[config.mk]
export PLATFORM = ihp-sg13g2
export DESIGN_NAME = twos_complement_seq
export DESIGN_NICKNAME = d
export VERILOG_FILES = /design/src/rtl/twos_complement_pkg.sv /design/src/rtl/twos_chunk_step.sv /design/src/rtl/twos_complement_seq.sv
export SDC_FILE = /design/constraint.sdc
export NUM_CORES = 1
export LEC_CHECK = 0
export ABC_AREA = 0
export BUFFER_PORTS_ARGS = -buffer_cell sg13g2_buf_4
export CAP_MARGIN = 20
export CORE_MARGIN = 25
export CORE_UTILIZATION = 50
export CTS_CLUSTER_DIAMETER = 50
export DETAILED_ROUTE_END_ITERATION = 8
export HOLD_SLACK_MARGIN = 0.02
export PLACE_DENSITY = 0.87
export SYNTH_ARGS = -nofsm -noshare
export SYNTH_HDL_FRONTEND = slang
export SYNTH_HIERARCHICAL = 1
export SYNTH_SLANG_ARGS = --single-unit
[constraint.sdc]
create_clock -name clk -period 2.05 [get_ports clk]
set_input_delay 0.3075 -clock clk [delete_from_list [all_inputs] [get_ports clk]]
set_output_delay 0.3075 -clock clk [all_outputs]
set_load 0.02 [all_outputs]
[src/rtl/twos_complement_pkg.sv]
// -----------------------------------------------------------------------------
// twos_complement_pkg
// Shared types for the chunk-serial two's-complement unit: the operation mode
// encoding carried on in_mode and the control FSM state encoding.
// -----------------------------------------------------------------------------
package twos_complement_pkg;

    typedef enum logic [1:0] {
        PASS = 2'b00,
        NEG  = 2'b01,
        ABS  = 2'b10,
        ONES = 2'b11
    } mode_e;

    typedef enum logic [1:0] {
        IDLE = 2'b00,
        BUSY = 2'b01,
        DONE = 2'b10
    } state_e;

endpackage

[src/rtl/twos_chunk_step.sv]
// -----------------------------------------------------------------------------
// twos_chunk_step
// Combinational CHUNK-bit step: optionally inverts the operand chunk and adds
// the incoming carry.
//   a_i      : operand chunk
//   invert_i : 1 = use ~a_i
//   carry_i  : carry into this chunk
//   sum_o    : chunk result, truncated to CHUNK bits
//   carry_o  : carry out of this chunk
// -----------------------------------------------------------------------------
module twos_chunk_step #(
    parameter int CHUNK = 8
) (
    input  logic [CHUNK-1:0] a_i,
    input  logic             invert_i,
    input  logic             carry_i,
    output logic [CHUNK-1:0] sum_o,
    output logic             carry_o
);

    logic [CHUNK-1:0] opnd;

    assign opnd             = a_i ^ {CHUNK{invert_i}};
    assign {carry_o, sum_o} = {1'b0, opnd} + {{CHUNK{1'b0}}, carry_i};

endmodule

[src/rtl/twos_complement_seq.sv]
// -----------------------------------------------------------------------------
// twos_complement_seq
// Chunk-serial pass / negate / abs / ones-complement of a WIDTH-bit operand,
// CHUNK bits per cycle, LSB chunk first. Result appears WIDTH/CHUNK cycles
// after acceptance and is held until the consumer takes it.
//   clk, rst            : clock, asynchronous active-high reset
//   in_valid/in_ready   : operand handshake (ready only in IDLE)
//   in_data, in_mode    : operand and mode (00 pass, 01 neg, 10 abs, 11 ones)
//   out_valid/out_ready : result handshake
//   out_data, out_ovf   : result and "not representable" flag
// Build option: define TWOS_COMPLEMENT_SEQ_SAT_EN to saturate overflowing
// results to the most-positive value instead of leaving them wrapped.
// -----------------------------------------------------------------------------
module twos_complement_seq
    import twos_complement_pkg::*;
#(
    parameter int WIDTH = 32,
    parameter int CHUNK = 8
) (
    input  logic             clk,
    input  logic             rst,
    input  logic             in_valid,
    output logic             in_ready,
    input  logic [WIDTH-1:0] in_data,
    input  logic [1:0]       in_mode,
    output logic             out_valid,
    input  logic             out_ready,
    output logic [WIDTH-1:0] out_data,
    output logic             out_ovf
);

    localparam int NCHUNK = WIDTH / CHUNK;
    localparam int IDX_W  = (NCHUNK > 1) ? $clog2(NCHUNK) : 1;

    localparam logic [WIDTH-1:0] MIN_NEG = {1'b1, {(WIDTH-1){1'b0}}};
    localparam logic [WIDTH-1:0] MAX_POS = ~MIN_NEG;

    state_e             state_q;
    logic [WIDTH-1:0]   op_q;        // operand, shifted right one chunk per step
    logic [WIDTH-1:0]   res_q;       // result, filled from the top one chunk per step
    logic [WIDTH-1:0]   res_d;
    logic [WIDTH-1:0]   out_data_q;
    logic [IDX_W-1:0]   idx_q;
    logic               carry_q;
    logic               invert_q;
    logic               ovf_q;
    logic               out_valid_q;

    logic [CHUNK-1:0]   step_sum;
    logic               step_carry;

    // Acceptance-time decode of the mode into invert / carry-in / overflow.
    logic               acc_invert;
    logic               acc_carry;
    logic               acc_ovf;

    always_comb begin
        acc_invert = 1'b0;
        acc_carry  = 1'b0;
        unique case (mode_e'(in_mode))
            NEG: begin
                acc_invert = 1'b1;
                acc_carry  = 1'b1;
            end
            ABS: begin
                acc_invert = in_data[WIDTH-1];
                acc_carry  = in_data[WIDTH-1];
            end
            ONES:    acc_invert = 1'b1;
            default: ;
        endcase
    end

    assign acc_ovf = ((mode_e'(in_mode) == NEG) || (mode_e'(in_mode) == ABS)) &&
                     (in_data == MIN_NEG);

    twos_chunk_step #(
        .CHUNK (CHUNK)
    ) u_step (
        .a_i      (op_q[CHUNK-1:0]),
        .invert_i (invert_q),
        .carry_i  (carry_q),
        .sum_o    (step_sum),
        .carry_o  (step_carry)
    );

    // Shift form keeps WIDTH == CHUNK legal (no empty part-selects).
    assign res_d = (res_q >> CHUNK) | (WIDTH'(step_sum) << (WIDTH - CHUNK));

    // NOTE: every register here uses <= so all of them update from the same
    // pre-edge values; a blocking = would let later lines see new values.
    always_ff @(posedge clk or posedge rst) begin
        if (rst) begin
            state_q     <= IDLE;
            op_q        <= '0;
            res_q       <= '0;
            out_data_q  <= '0;
            idx_q       <= '0;
            carry_q     <= 1'b0;
            invert_q    <= 1'b0;
            ovf_q       <= 1'b0;
            out_valid_q <= 1'b0;
        end else begin
            unique case (state_q)
                IDLE: begin
                    if (in_valid) begin
                        op_q     <= in_data;
                        invert_q <= acc_invert;
                        carry_q  <= acc_carry;
                        ovf_q    <= acc_ovf;
                        idx_q    <= '0;
                        state_q  <= BUSY;
                    end
                end
                BUSY: begin
                    op_q    <= op_q >> CHUNK;
                    res_q   <= res_d;
                    carry_q <= step_carry;   // final carry-out is dropped on exit
                    idx_q   <= idx_q + IDX_W'(1);
                    if (idx_q == IDX_W'(NCHUNK - 1)) begin
`ifdef TWOS_COMPLEMENT_SEQ_SAT_EN
                        out_data_q <= ovf_q ? MAX_POS : res_d;
`else
                        out_data_q <= res_d;
`endif
                        out_valid_q <= 1'b1;
                        state_q     <= DONE;
                    end
                end
                DONE: begin
                    if (out_ready) begin
                        out_valid_q <= 1'b0;
                        state_q     <= IDLE;
                    end
                end
                default: state_q <= IDLE;
            endcase
        end
    end

    assign in_ready  = (state_q == IDLE);
    assign out_valid = out_valid_q;
    assign out_data  = out_data_q;
    assign out_ovf   = ovf_q & out_valid_q;

endmodule
==> Word-level counts from Yosys, hierarchy flattened <==
Cells that the tools add are included.
{ "totals": {"wordCells": 50, "reg_bits": 104, "inputBits": 38, "output_inout_bits": 35} }
{ "classes": {"reduce_logical": 11, "add_sub_neg": 2, "mux": 15, "bitwise_logic": 3, "n_eq_ne": 10} }
{ "ops": {"columns": ["operator", "n"], "rows": [
  ["$pmux W32 S2", 1],
  ["$eq A32 B32 Y1 const B", 1],
  ["$mux W32", 1],
  ["$or A24 B32 Y32", 1],
  ["$add A8 B1 Y9", 1],
  ["$eq A2 B2 Y1 const B", 4],
  ["$mux W2", 4],
  ["$pmux W1 S2", 4],
  ["$xor A8 B8 Y8", 1],
  ["$ne A2 B2 Y1 const B", 3],
  ["$pmux W2 S3", 1],
  ["$reduce_and A2 Y1", 3],
  ["$reduce_and A3 Y1", 2],
  ["$eq A2 B1 Y1 const B", 2],
  ["$pmux W2 S2", 1],
  ["$reduce_bool A2 Y1", 2],
  ["$mux W1", 3],
  ["$add A2 B1 Y2 const B", 1],
  ["$logic_not A2 Y1", 1],
  ["$reduce_or A2 Y1", 1],
  ["$and A1 B1 Y1", 1],
  ["$logic_and A1 B1 Y1", 1],
  ["$logic_or A1 B1 Y1", 1]
]} }

==> Depth between registers and ports, before layout <==
Gate-level depths: netlist of the first run.
{ "depth": {"depth_word": 4, "mapped_depth": 7} }

==> Modules after synthesis <==
The synthesis of the first run kept the hierarchy.
{ "modules_own_cells": {"columns": ["mod", "area_each_um2", "seq_area_each_um2", "cells_each", "instances"], "rows": [
  ["twos_complement_seq", 7353.3, 4702.9, 327, 1],
  ["twos_chunk_step", 538.8, 0.0, 46, 1]
]} }

==> Worst setup path after synthesis of the first run <==
OpenSTA, ideal clock, no wires.
{ "synth_path": {"path_type": "register to register", "startpoint": "register invert_q", "endpoint": "register out_data_q[31], in the netlist out_data[31]", "period_less_slack_ns": 1.102, "arrival_ns": 0.980, "setup_time_ns": 0.122, "path_stages_with_launch": 8, "path_slack_ns": 0.948, "path_cell_list": "dfrbpq_1 -> buf_16 -> inv_8 -> nor4_2 -> or3_2 -> nand3_1 -> xor2_1 -> mux2_1"} }
{ "synth_via": {"elab_chain_len": 3} }
{ "synth_rtl": {"columns": ["item", "line", "source"], "rows": [
  ["start, declared", "twos_complement_seq.sv:45", "logic invert_q;"],
  ["start signal, assigned", "twos_complement_seq.sv:108", "invert_q <= acc_invert;"],
  ["$xor A8 B8 Y8", "twos_chunk_step.sv:23", "assign opnd = a_i ^ {CHUNK{invert_i}};"],
  ["$add A8 B1 Y9", "twos_chunk_step.sv:24", "assign {carry_o, sum_o} = {1'b0, opnd} + {{CHUNK{1'b0}}, carry_i};"],
  ["$or A24 B32 Y32", "twos_complement_seq.sv:88", "assign res_d = (res_q >> CHUNK) | (WIDTH'(step_sum) << (WIDTH - CHUNK));"],
  ["via res_d[31]", "twos_complement_seq.sv:41", "logic [WIDTH-1:0] res_d;"],
  ["end signal, assigned", "twos_complement_seq.sv:124", "out_data_q <= res_d;"],
  ["end, declared", "twos_complement_seq.sv:42", "logic [WIDTH-1:0] out_data_q;"]
]} }
The timed path passes the listed nets, and every way through them passes these cells.
A chain may end at the register's enable or synchronous reset.

==> Worst setup path in the final report of the first run <==
{ "layout_path": {"startpoint": "register state_q[1]", "endpoint": "register op_q[8]"} }
{ "layout_via": {"elab_chain_len": 3, "elab_cells_between_ends": 6, "cone_classes": "eq/ne (2); mux (1); reduce/logical (3)"} }
{ "layout_rtl": {"columns": ["item", "line", "source"], "rows": [
  ["start, declared", "twos_complement_seq.sv:38", "state_e state_q;"],
  ["start signal, assigned", "twos_complement_seq.sv:94", "state_q <= IDLE;"],
  ["start signal, assigned", "twos_complement_seq.sv:112", "state_q <= BUSY;"],
  ["start signal, assigned", "twos_complement_seq.sv:127", "state_q <= DONE;"],
  ["$eq A2 B1 Y1 / $logic_not A2 Y1 (equally long branches)", "twos_complement_seq.sv:104", "unique case (state_q)"],
  ["$reduce_bool A2 Y1 (no source line) / $ne A2 B2 Y1 (equally long branches)", null, null],
  ["$reduce_and A2 Y1 (no source line)", null, null],
  ["end signal, assigned", "twos_complement_seq.sv:107", "op_q <= in_data;"],
  ["end signal, assigned", "twos_complement_seq.sv:116", "op_q <= op_q >> CHUNK;"],
  ["end, declared", "twos_complement_seq.sv:39", "logic [WIDTH-1:0] op_q;"]
]} }
Several ways; a longest one is shown, not always the timed one.

==> results.toml, run 1 <==
[sta]
drv_fanout = 1
rsz0062_at_grt = "false"
tightest_slew_ps = 236
clock_skew_ps = 3.43
fmax_mhz = 657
setup_tns_ps = 0
maxSlewViolCount = 0
period_share_pct = 74.3
period_minus_slack_ps = 1520
relSlewSlack_pct = 90.6
hold_viol_final = 0
setup_viol_count_final = 0

[grt]
metal4_usage_pct = 0.159
grt_use_metal2_pct = 15.8
grt_pass1_vias = 3261
grt-ovfl-total = 0
busiest_layer = "Metal2"
grt_max_degree = 17
antenna_found_initial = 0
grt_use_total_pct = 6.35
metal3_usage_pct = 10.1
grt_pass1_wl_mm = 22.2

[synthesis]
syn_avg_cell_area_um2 = 21.2
yosysUniqueCellTypes = 32
ys_warn_count = 4
yosysTopAreaCellShare_pct = 59.6
synth_seq_area_share_pct = 59.6
synth_comb_area_leader = "multiplexers"
postSynthNetCount = 411
synthSimpleGateAreaFrac_pct = 11.2
synth_compound_area_share_pct = 9.07
synth_area_leaders = "dfrbpq_1 60%, mux2_1 13%, o21ai_1 3.9%"
netlist_instances = 373
syn-cell-area_mm2 = 0.00789
synthMuxAreaShare_pct = 13.3
synth-seq-cells = 96
synth_xor_area_share_pct = 1.84
yosys.area.top_type = "dfrbpq_1"

[hold_path]
hold_path_class = "primary input to register"
hold_path_depth = 3
worstHoldStart = "in_data[27]"
hold_end = "op_q[27]$_DFFE_PP0P_"

[worst_setup_path]
rr_endpoint = "op_q[8]$_DFFE_PP0P_"
worst_r2r_path_depth = 9
cp_slowest_cell = "dfrbpq_1"
cp.arrival_ps = 1740
cp_slowest_stage_delay_ps = 230
reg2reg_slack_ps = 530
critPathMostFrequentCell = "buf_1"
start_kind = "register"
end_kind = "register"
timing.rr.start = "state_q[1]$_DFFE_PP0P_"
required_ps = 2260
path_class = "register to register"
crit_fanout = 8
crit_path_cell_trace = "nor2b_2 > buf_2 > buf_1 > buf_1 > buf_1 > buf_1 > nor2b_1 > a21oi_1 > o21ai_1"

[drt]
drc_errors = 0
drt_first_pass_iters = 4
num_vias = 3097
drt-initial-drc-count = 164
wl_mm = 14.1
wl_per_cell_um = 28.9
vias_per_cell = 6.37
drtAntennaViolNets = 0

[clock_tree]
htreeDepth = 4
numCtsBuffers = 17
cts_tree = "done"
clock-sinks = 96
cts_setup_buffers = 0
ctsHoldBuffers = 0
path_clk_slew_ps = 30
ctsResizeCount = 0
ctsRootBufferMaster = "buf_4"
clk_latency_ps = 340
cts.path.max_buffers = 2

[finish]
stdcell_count = 486
area_growth_pct = 18.9
drive_above_1_share_pct = 20.4
antenna_cells = 0
nNetsFinal = 526

[power]
p_leak_nw = 434
powerDensity_mw_per_mm2 = 809
ir_worst_vdd_mv = 9.98

[placed_design]
place_congestion = 0.542
dp.cells = 469
hpwl_mm = 11.4
io_buffers = 72

[outcome]
violations = "fanout limit"
status = "complete, but fails checks"

[floorplanning]
initial_core_util_pct = 52.3
die_y_um = 176
coreArea_mm2 = 0.0151
num_io_pins = 73
dieWidth_um = 176
taps = 0
dieArea_mm2 = 0.0308
row_count = 32

[job]
maxCapViolations = 0
[worst max path at each step]
stage                                to  slack (ps)              startpoint
CTS                 op_q[8]$_DFFE_PP0P_         540  state_q[1]$_DFFE_PP0P_
global placement    op_q[1]$_DFFE_PP0P_         650  state_q[1]$_DFFE_PP0P_
floorplan           carry_q$_DFFE_PP0P_         700                     rst
global route        op_q[8]$_DFFE_PP0P_         390  state_q[1]$_DFFE_PP0P_
finish              op_q[8]$_DFFE_PP0P_         530  state_q[1]$_DFFE_PP0P_
detailed placement  op_q[8]$_DFFE_PP0P_         550  state_q[1]$_DFFE_PP0P_
[layer usage]
metal | routed length [um] | up-vias
Metal5 | 0 | -
Metal4 | 443 | 0
Metal3 | 6470 | 77
Metal2 | 7140 | 1413
Metal1 | - | 1607
[sequential cells by signal, summed over array words and instances, names as in the netlist]
name,cells
op_q,32
out_data,32
res_q,24
idx_q,2
state_q,2
carry_q,1
invert_q,1
out_valid,1
ovf_q,1
[final cells by class]
class	count	area, um2
Sequential cell	96	4700
Fill cell	703	5720
Timing Repair Buffer	118	1390
Inverter	15	96.2
Multi-Input combinational cell	240	2800
Clock buffer	17	392
[worst max-delay path: cells and delay by family, from the launching register on]
family	cells	cell delay, ps
buffers and inverters	5	800
and+or+nand+nor	2	210
AOI/OAI and AO/OA	2	150
DFF	1	230
[cells in the mapped netlist (all sizes together)]
master  count
a21o        1
a21oi      28
a22oi      13
and2        2
and3        2
and4        1
buf        22
dfrbpq     96
inv        15
mux2       58
nand2      30
nand2b      4
nand3       4
nand3b      1
nand4       3
nor2        5
nor2b      28
nor3        2
nor4        9
o21ai      34
or2         3
or3         2
xnor2       3
xor2        7
[cell families (layout without fill, tap and decap cells)]
| kind of cell | after synthesis | after routing |
|---|---|---|
| flops | 96 | 96 |
| simple gates | 96 | 96 |
| compound gates | 76 | 76 |
| mux | 58 | 58 |
| buf+inv | 37 | 150 |
| xor+xnor | 10 | 10 |
[power breakdown]
group	switching, mW	total, mW	internal [mW]
clock network	0.427	1.02	0.588
registers	0.387	4.15	3.77
logic	1.14	2.42	1.28
[layout by cell type (no fill, tap or decap)]
| cell type | Yosys | routed |
|---|---|---|
| or2_1 | 3 | 3 |
| and4_1 | 1 | 1 |
| mux2_1 | 58 | 58 |
| nor2b_1 | 27 | 27 |
| xor2_1 | 7 | 7 |
| xnor2_1 | 3 | 3 |
| inv_2 | 0 | 1 |
| inv_1 | 14 | 13 |
| nor3_1 | 2 | 2 |
| a22oi_1 | 13 | 13 |
| nand2b_1 | 3 | 3 |
| o21ai_1 | 34 | 34 |
| a21oi_1 | 28 | 28 |
| nand2_1 | 30 | 30 |
| dfrbpq_1 | 96 | 96 |
| nor2b_2 | 1 | 1 |
| buf_2 | 9 | 2 |
| nor4_1 | 7 | 7 |
| buf_1 | 7 | 43 |
| nand3_1 | 4 | 4 |
| and2_1 | 2 | 2 |
| buf_8 | 5 | 16 |
| or3_2 | 1 | 1 |
| nand3b_1 | 1 | 1 |
| and3_1 | 2 | 2 |
| or3_1 | 1 | 1 |
| nand4_1 | 3 | 3 |
| nor2_1 | 5 | 5 |
| nor4_2 | 2 | 2 |
| nand2b_2 | 1 | 1 |
| inv_8 | 1 | 1 |
| buf_4 | 0 | 74 |
| a21o_1 | 1 | 1 |
[stage by stage]
step           util [%]  instance area [um2]  setup WS (ps)  power (mW)  hold WS [ps]
3_3_place_gp       59.5                 8990            646        6.49           271
6_report           62.1                 9380            527        7.59           156
4_1_cts            62.1                 9380            536        7.65           142
5_1_grt            62.1                 9380            391        8.00           132
3_5_place_dp       59.5                 8990            546        6.62           277
2_1_floorplan         -                 7890            696        5.81           263
Note: power is estimated with default switching activity, not from simulation.
==> run 2, diff against run 1 <==
--- a/config.mk
+++ b/config.mk
@@ -5,7 +5,7 @@
 export SDC_FILE = /design/constraint.sdc
 export NUM_CORES = 1
 export LEC_CHECK = 0
-export ABC_AREA = 0
+export ABC_AREA = 1
 export BUFFER_PORTS_ARGS = -buffer_cell sg13g2_buf_4
 export CAP_MARGIN = 20
 export CORE_MARGIN = 25
==> constraint.sdc (replaced) <==
create_clock -name clk -period 1.25 [get_ports clk]
set_input_delay 0.1875 -clock clk [delete_from_list [all_inputs] [get_ports clk]]
set_output_delay 0.1875 -clock clk [all_outputs]
set_load 0.02 [all_outputs]
==> run 2 against run 1 <==
Effect of this change: the flow still finishes with violations (fanout limit); clock skew up 1.3 ps; worst setup slack worse by 420 ps; utilization up 2.9 points; first-iteration DRC count up 4.9%; synthesized cell count up 27%; highest routed layer unchanged; largest cell class unchanged; register-to-register slack worse by 420 ps; power up 65%; global-route usage up 0.36 points.
==> results.toml, run 2 <==
[clock_tree]
clock-sinks = 96
ctsRootBufferMaster = "buf_4"
htreeDepth = 4
cts.path.max_buffers = 2
path_clk_slew_ps = 40
clk_latency_ps = 340
cts_tree = "done"
numCtsBuffers = 17

[floorplanning]
row_count = 32
dieArea_mm2 = 0.0308
dieWidth_um = 176
initial_core_util_pct = 52.2
coreArea_mm2 = 0.0151
num_io_pins = 73
die_y_um = 176
taps = 0

[synthesis]
synth_compound_area_share_pct = 13.1
yosys.area.top_type = "dfrbpq_1"
synth-seq-cells = 96
synth_seq_area_share_pct = 59.7
synth_comb_area_leader = "simple AND/OR/NAND/NOR gates"
syn_avg_cell_area_um2 = 16.6
syn-cell-area_mm2 = 0.00788
synth_top_flop_cell = "dfrbpq_1"
postSynthNetCount = 512
netlist_instances = 474
synth_xor_area_share_pct = 2.58
ys_warn_count = 4
synth_common_cells = "96 x dfrbpq_1, 78 x nor2_1, 63 x a21oi_1"
yosysMostFrequentCell = "dfrbpq_1"
yosysTopAreaCellShare_pct = 59.7
synthSimpleGateAreaFrac_pct = 16.4
synth_area_leaders = "dfrbpq_1 60%, a21oi_1 7.3%, nor2_1 7.2%"
synthMuxAreaShare_pct = 1.84
yosysUniqueCellTypes = 24

[drt]
wl_metal4_um = 312
drt-initial-drc-count = 172
wl_per_cell_um = 24.0
wl_metal2_mm = 8.01
wl_metal3_mm = 6.45
wl_mm = 14.8
num_vias = 3548
drt_first_pass_iters = 4
maxUsedRoutingLayer = "Metal4"
drtAntennaViolNets = 0
vias_per_cell = 5.76
drc_errors = 0

[power]
power_frac_comb_pct = 33.0
p_int_mw = 8.90
pwr-share-seq_pct = 53.6
clock_power_share_pct = 13.3
power_mw = 12.5
powerDensity_mw_per_mm2 = 1270
swShare_pct = 28.7
p_leak_nw = 407
ir_worst_vdd_mv = 25.6
p_switching_mw = 3.58

[placed_design]
post-place-ws_ps = 5.65
dp.cells = 588
hpwl_mm = 11.9
io_buffers = 72
dpl_cell_area_mm2 = 0.00925
place_congestion = 0.530

[outcome]
status = "complete, but fails checks"
violations = "fanout limit"

[hold_path]
hold_path_class = "primary input to register"

[worst_setup_path]
start_kind = "register"
path_class = "register to register"
end_kind = "register"
cp.arrival_ps = 1360
crit_fanout = 5
required_ps = 1460

[finish]
drive_above_1_share_pct = 19.0
area_growth_pct = 24.5
final_common_cell = "dfrbpq_1"
antenna_cells = 0
post-route-util_pct = 65.0
layout_common_cells = "95 x dfrbpq_1, 78 x nor2_1, 75 x buf_4, 63 x a21oi_1, 55 x nand2_1"
stdcell_count = 616
final_cell_area_mm2 = 0.00981
fill_cells = 707
nNetsFinal = 656

[sta]
period_share_pct = 91.5
clock_skew_ps = 4.70
period_minus_slack_ps = 1140
relSlewSlack_pct = 87.7
setup_viol_count_final = 0
rsz0062_at_grt = "false"
drv_fanout = 1
maxSlewViolCount = 0
setup_tns_ps = 0
fmax_mhz = 874
setup_ws_ps = 106
hold_viol_final = 0
tightest_slew_ps = 309
hold-worst-slack_ps = 55.3

[grt]
antenna_found_initial = 0
grt-ovfl-total = 0
grt_pass1_vias = 3710
grt_max_degree = 17
grt_use_total_pct = 6.70
grt_pass1_wl_mm = 23.9

[job]
maxCapViolations = 0
## run 2: cell count changes in the layout (fill, tap and decap cells not counted), sizes merged, moves of 12 or more
cell   delta
o21ai    +14
nor2b    -24
mux2     -50
nand2    +26
inv      +38
buf      +23
nor2     +74
a22oi    -12
a21oi    +35
## run 2: repair_timing
item,4_1_cts,5_1_grt
endpoints found under the setup margin,1,11
setup buffers,1,2
pin swaps,0,5
endpoints found under the hold margin,6,2
hold buffers,6,2
resized for setup,1,5
## run 2: worst max-delay path: stages, from the launching register on
cell	delay (ps)
dfrbpq_2	220
xor2_1	160
nand4_1	150
buf_4	110
nor2_2	60
nand3_1	100
nand2_1	50
nand2_1	70
inv_2	40
a21oi_1	60
## run 2: area by class of cell
type	instances	area (um2)	area share, %
inverter	53	292	2.98
clock buffer	17	392	3.99
sequential	96	4700	47.9
multi-input combinational	301	2670	27.2
timing repair buffer	149	1750	17.9
## run 2: power by group through the flow
stage	Clock, mW	Combinational (mW)	Sequential (mW)
floorplan	0	2.32	6.85
global placement	0	3.87	6.69
detailed placement	0	4.05	6.74
CTS	1.69	4.10	6.71
global route	1.81	4.64	6.80
finish	1.66	4.12	6.70
## run 2: kinds of logic after synthesis
group / count (synthesis)
muxes: 8
xor gates and xnor gates: 14
AOI/OAI and AO/OA: 113
buffers and inverters: 77
and+or+nand+nor: 166
DFF: 96
## run 2: per-layer routing
metal   vias up  GRT usage, %
Metal1     1891             -
Metal4        0             0
Metal3       56          10.5
Metal5        -             0
Metal2     1601          17.1
## run 2: worst paths after layout
check                      cells past startpoint                  endpoint             startpoint  slack (ps)
max                                            9  out_data[31]$_DFFE_PP0P_   invert_q$_DFFE_PP0P_         110
min                                            3      op_q[18]$_DFFE_PP0P_            in_data[18]          60
max reg2reg                                    9  out_data[31]$_DFFE_PP0P_   invert_q$_DFFE_PP0P_         110
min reg2reg                                    2     res_q[25]$_DFFE_PP0P_  res_q[25]$_DFFE_PP0P_         290
max in group asynchronous                      4     res_q[10]$_DFFE_PP0P_                    rst         740
min in group asynchronous                      2       op_q[8]$_DFFE_PP0P_                    rst         130
==> run 3, diff against run 2 <==
--- a/config.mk
+++ b/config.mk
@@ -6,7 +6,7 @@
 export NUM_CORES = 1
 export LEC_CHECK = 0
 export ABC_AREA = 1
-export BUFFER_PORTS_ARGS = -buffer_cell sg13g2_buf_4
+export BUFFER_PORTS_ARGS = -buffer_cell sg13g2_buf_2
 export CAP_MARGIN = 20
 export CORE_MARGIN = 25
 export CORE_UTILIZATION = 50
@@ -14,6 +14,7 @@
 export DETAILED_ROUTE_END_ITERATION = 8
 export HOLD_SLACK_MARGIN = 0.02
 export PLACE_DENSITY = 0.87
+export SLEW_MARGIN = 20
 export SYNTH_ARGS = -nofsm -noshare
 export SYNTH_HDL_FRONTEND = slang
 export SYNTH_HIERARCHICAL = 1
==> run 3 against run 2 <==
Effect of this change: the flow still finishes with violations (fanout limit); utilization decreased by 2.6 points; critical path depth unchanged; design area decreased by 4.0%; critical endpoint is now res_q[31]$_DFFE_PP0P_; largest cell class unchanged; largest power group unchanged.
==> results.toml, run 3 (synthesized netlist as in run 2, its figures left out) <==
[outcome]
status = "complete, but fails checks"
violations = "fanout limit"

[sta]
hold_viol_final = 0
relSlewSlack_pct = 89.8
clock_skew_ps = 4.74
period_share_pct = 97.0
drv_fanout = 1
tightest_slew_ps = 257
maxSlewViolCount = 0
setup_tns_ps = 0
fmax_mhz = 825
hold-worst-slack_ps = 32.0
setup_viol_count_final = 0
rsz0062_at_grt = "true"
period_minus_slack_ps = 1210

[clock_tree]
cts_tree = "done"
htreeDepth = 4
numCtsBuffers = 17
ctsRootBufferMaster = "buf_4"
clock-sinks = 96
clk_latency_ps = 340
path_clk_slew_ps = 40
cts.path.max_buffers = 2

[power]
pwr-share-seq_pct = 54.1
p_int_mw = 8.70
power_frac_comb_pct = 32.3
power_mw = 12.3
clock_power_share_pct = 13.6
ir_worst_vdd_mv = 26.4
p_leak_nw = 412
swShare_pct = 29.5
powerDensity_mw_per_mm2 = 1310
p_switching_mw = 3.64

[drt]
drtAntennaViolNets = 0
drt_first_pass_iters = 4
num_vias = 3535
wl_mm = 15.2
vias_per_cell = 5.71
drt-initial-drc-count = 163
wl_per_cell_um = 24.5
drc_errors = 0

[floorplanning]
taps = 0
initial_core_util_pct = 52.2
row_count = 32
dieArea_mm2 = 0.0308
num_io_pins = 73
coreArea_mm2 = 0.0151
die_y_um = 176
dieWidth_um = 176

[finish]
area_growth_pct = 19.5
fill_cells = 769
antenna_cells = 0
nNetsFinal = 659
final-seq-area_mm2 = 0.00470
multi_input_area_mm2 = 0.00267
final_cell_area_mm2 = 0.00941
layout_common_cells = "95 x dfrbpq_1, 82 x buf_2, 78 x nor2_1, 63 x a21oi_1, 60 x buf_1"
drive_above_1_share_pct = 17.8
final_common_cell = "dfrbpq_1"

[grt]
grt_pass1_wl_mm = 23.4
grt_pass1_vias = 3636
grt-ovfl-total = 0
grt_use_total_pct = 6.68
antenna_found_initial = 0
grt_max_degree = 17

[worst_setup_path]
worst_r2r_path_depth = 9
cp.arrival_ps = 1420
start_kind = "register"
end_kind = "register"
required_ps = 1460
reg2reg_slack_ps = 40
path_class = "register to register"
crit_fanout = 5

[placed_design]
hpwl_mm = 11.8
io_buffers = 72
place_congestion = 0.533
dpl_cell_area_mm2 = 0.00885

[job]
maxCapViolations = 0

[hold_path]
hold_path_class = "primary input to register"
hold_path_depth = 3
==> run 3: critical path, cell delays in order, from the launching register on <==
cell and delay [ps]:
dfrbpq_2 210, xnor2_1 130, nor2b_2 70, nand4_1 140, buf_4 130, nor3_2 140
nand3_1 120, nand2_1 60, inv_2 30, o21ai_1 70
==> run 3: stage by stage <==
| stage | cells | utilization [%] | worst slack (ps) |
|---|---|---|---|
| after floorplan | 474 | - | 15.9 |
| after global placement | 588 | 58.6 | 75.4 |
| after detailed placement | 588 | 58.6 | -24.9 |
| after CTS | 610 | 61.7 | 30.3 |
| after global routing | 619 | 62.4 | -19.3 |
| final | 619 | 62.4 | 38.0 |
==> run 3: final timing paths <==
| path | start | end |
|---|---|---|
| max | invert_q$_DFFE_PP0P_ | res_q[31]$_DFFE_PP0P_ |
| max reg2reg | invert_q$_DFFE_PP0P_ | res_q[31]$_DFFE_PP0P_ |
| max in group asynchronous | rst | op_q[27]$_DFFE_PP0P_ |
| min in group asynchronous | rst | res_q[31]$_DFFE_PP0P_ |
| min | in_data[24] | op_q[24]$_DFFE_PP0P_ |
| min reg2reg | res_q[26]$_DFFE_PP0P_ | res_q[26]$_DFFE_PP0P_ |
==> run 3: routing by layer <==
metal	part of all wire (%)	up-vias	GRT usage [%]	wire, um
Metal1	-	1887	-	-
Metal4	1.7	0	0.101	258
Metal2	55	1596	16.8	8360
Metal5	0	-	0	0
Metal3	43	52	10.5	6540
==> run 3: what timing repair did <==
| item | in CTS | in global routing |
|---|---|---|
| pin swaps | 1 | 10 |
| resized for setup | 1 | 2 |
| endpoints found under the hold margin | 4 | 3 |
| endpoints found under the setup margin | 4 | 6 |
| hold buffers | 4 | 3 |
| setup buffers | 1 | 6 |
==> run 3: cell type report <==
cell class | count | area share (%)
inverters | 53 | 3.10
multi-input cells | 301 | 28.4
repair buffers | 152 | 14.4
flip-flops and latches | 96 | 50.0
clock buffers | 17 | 4.16
==> run 3: power by group through the flow <==
stage          Clock, mW  Sequential, mW  Combinational (mW)
2_1_floorplan          0            6.85                2.32
3_3_place_gp           0            6.66                3.65
3_5_place_dp           0            6.72                3.83
4_1_cts             1.71            6.68                3.89
5_1_grt             1.83            6.79                4.45
6_report            1.68            6.68                3.99
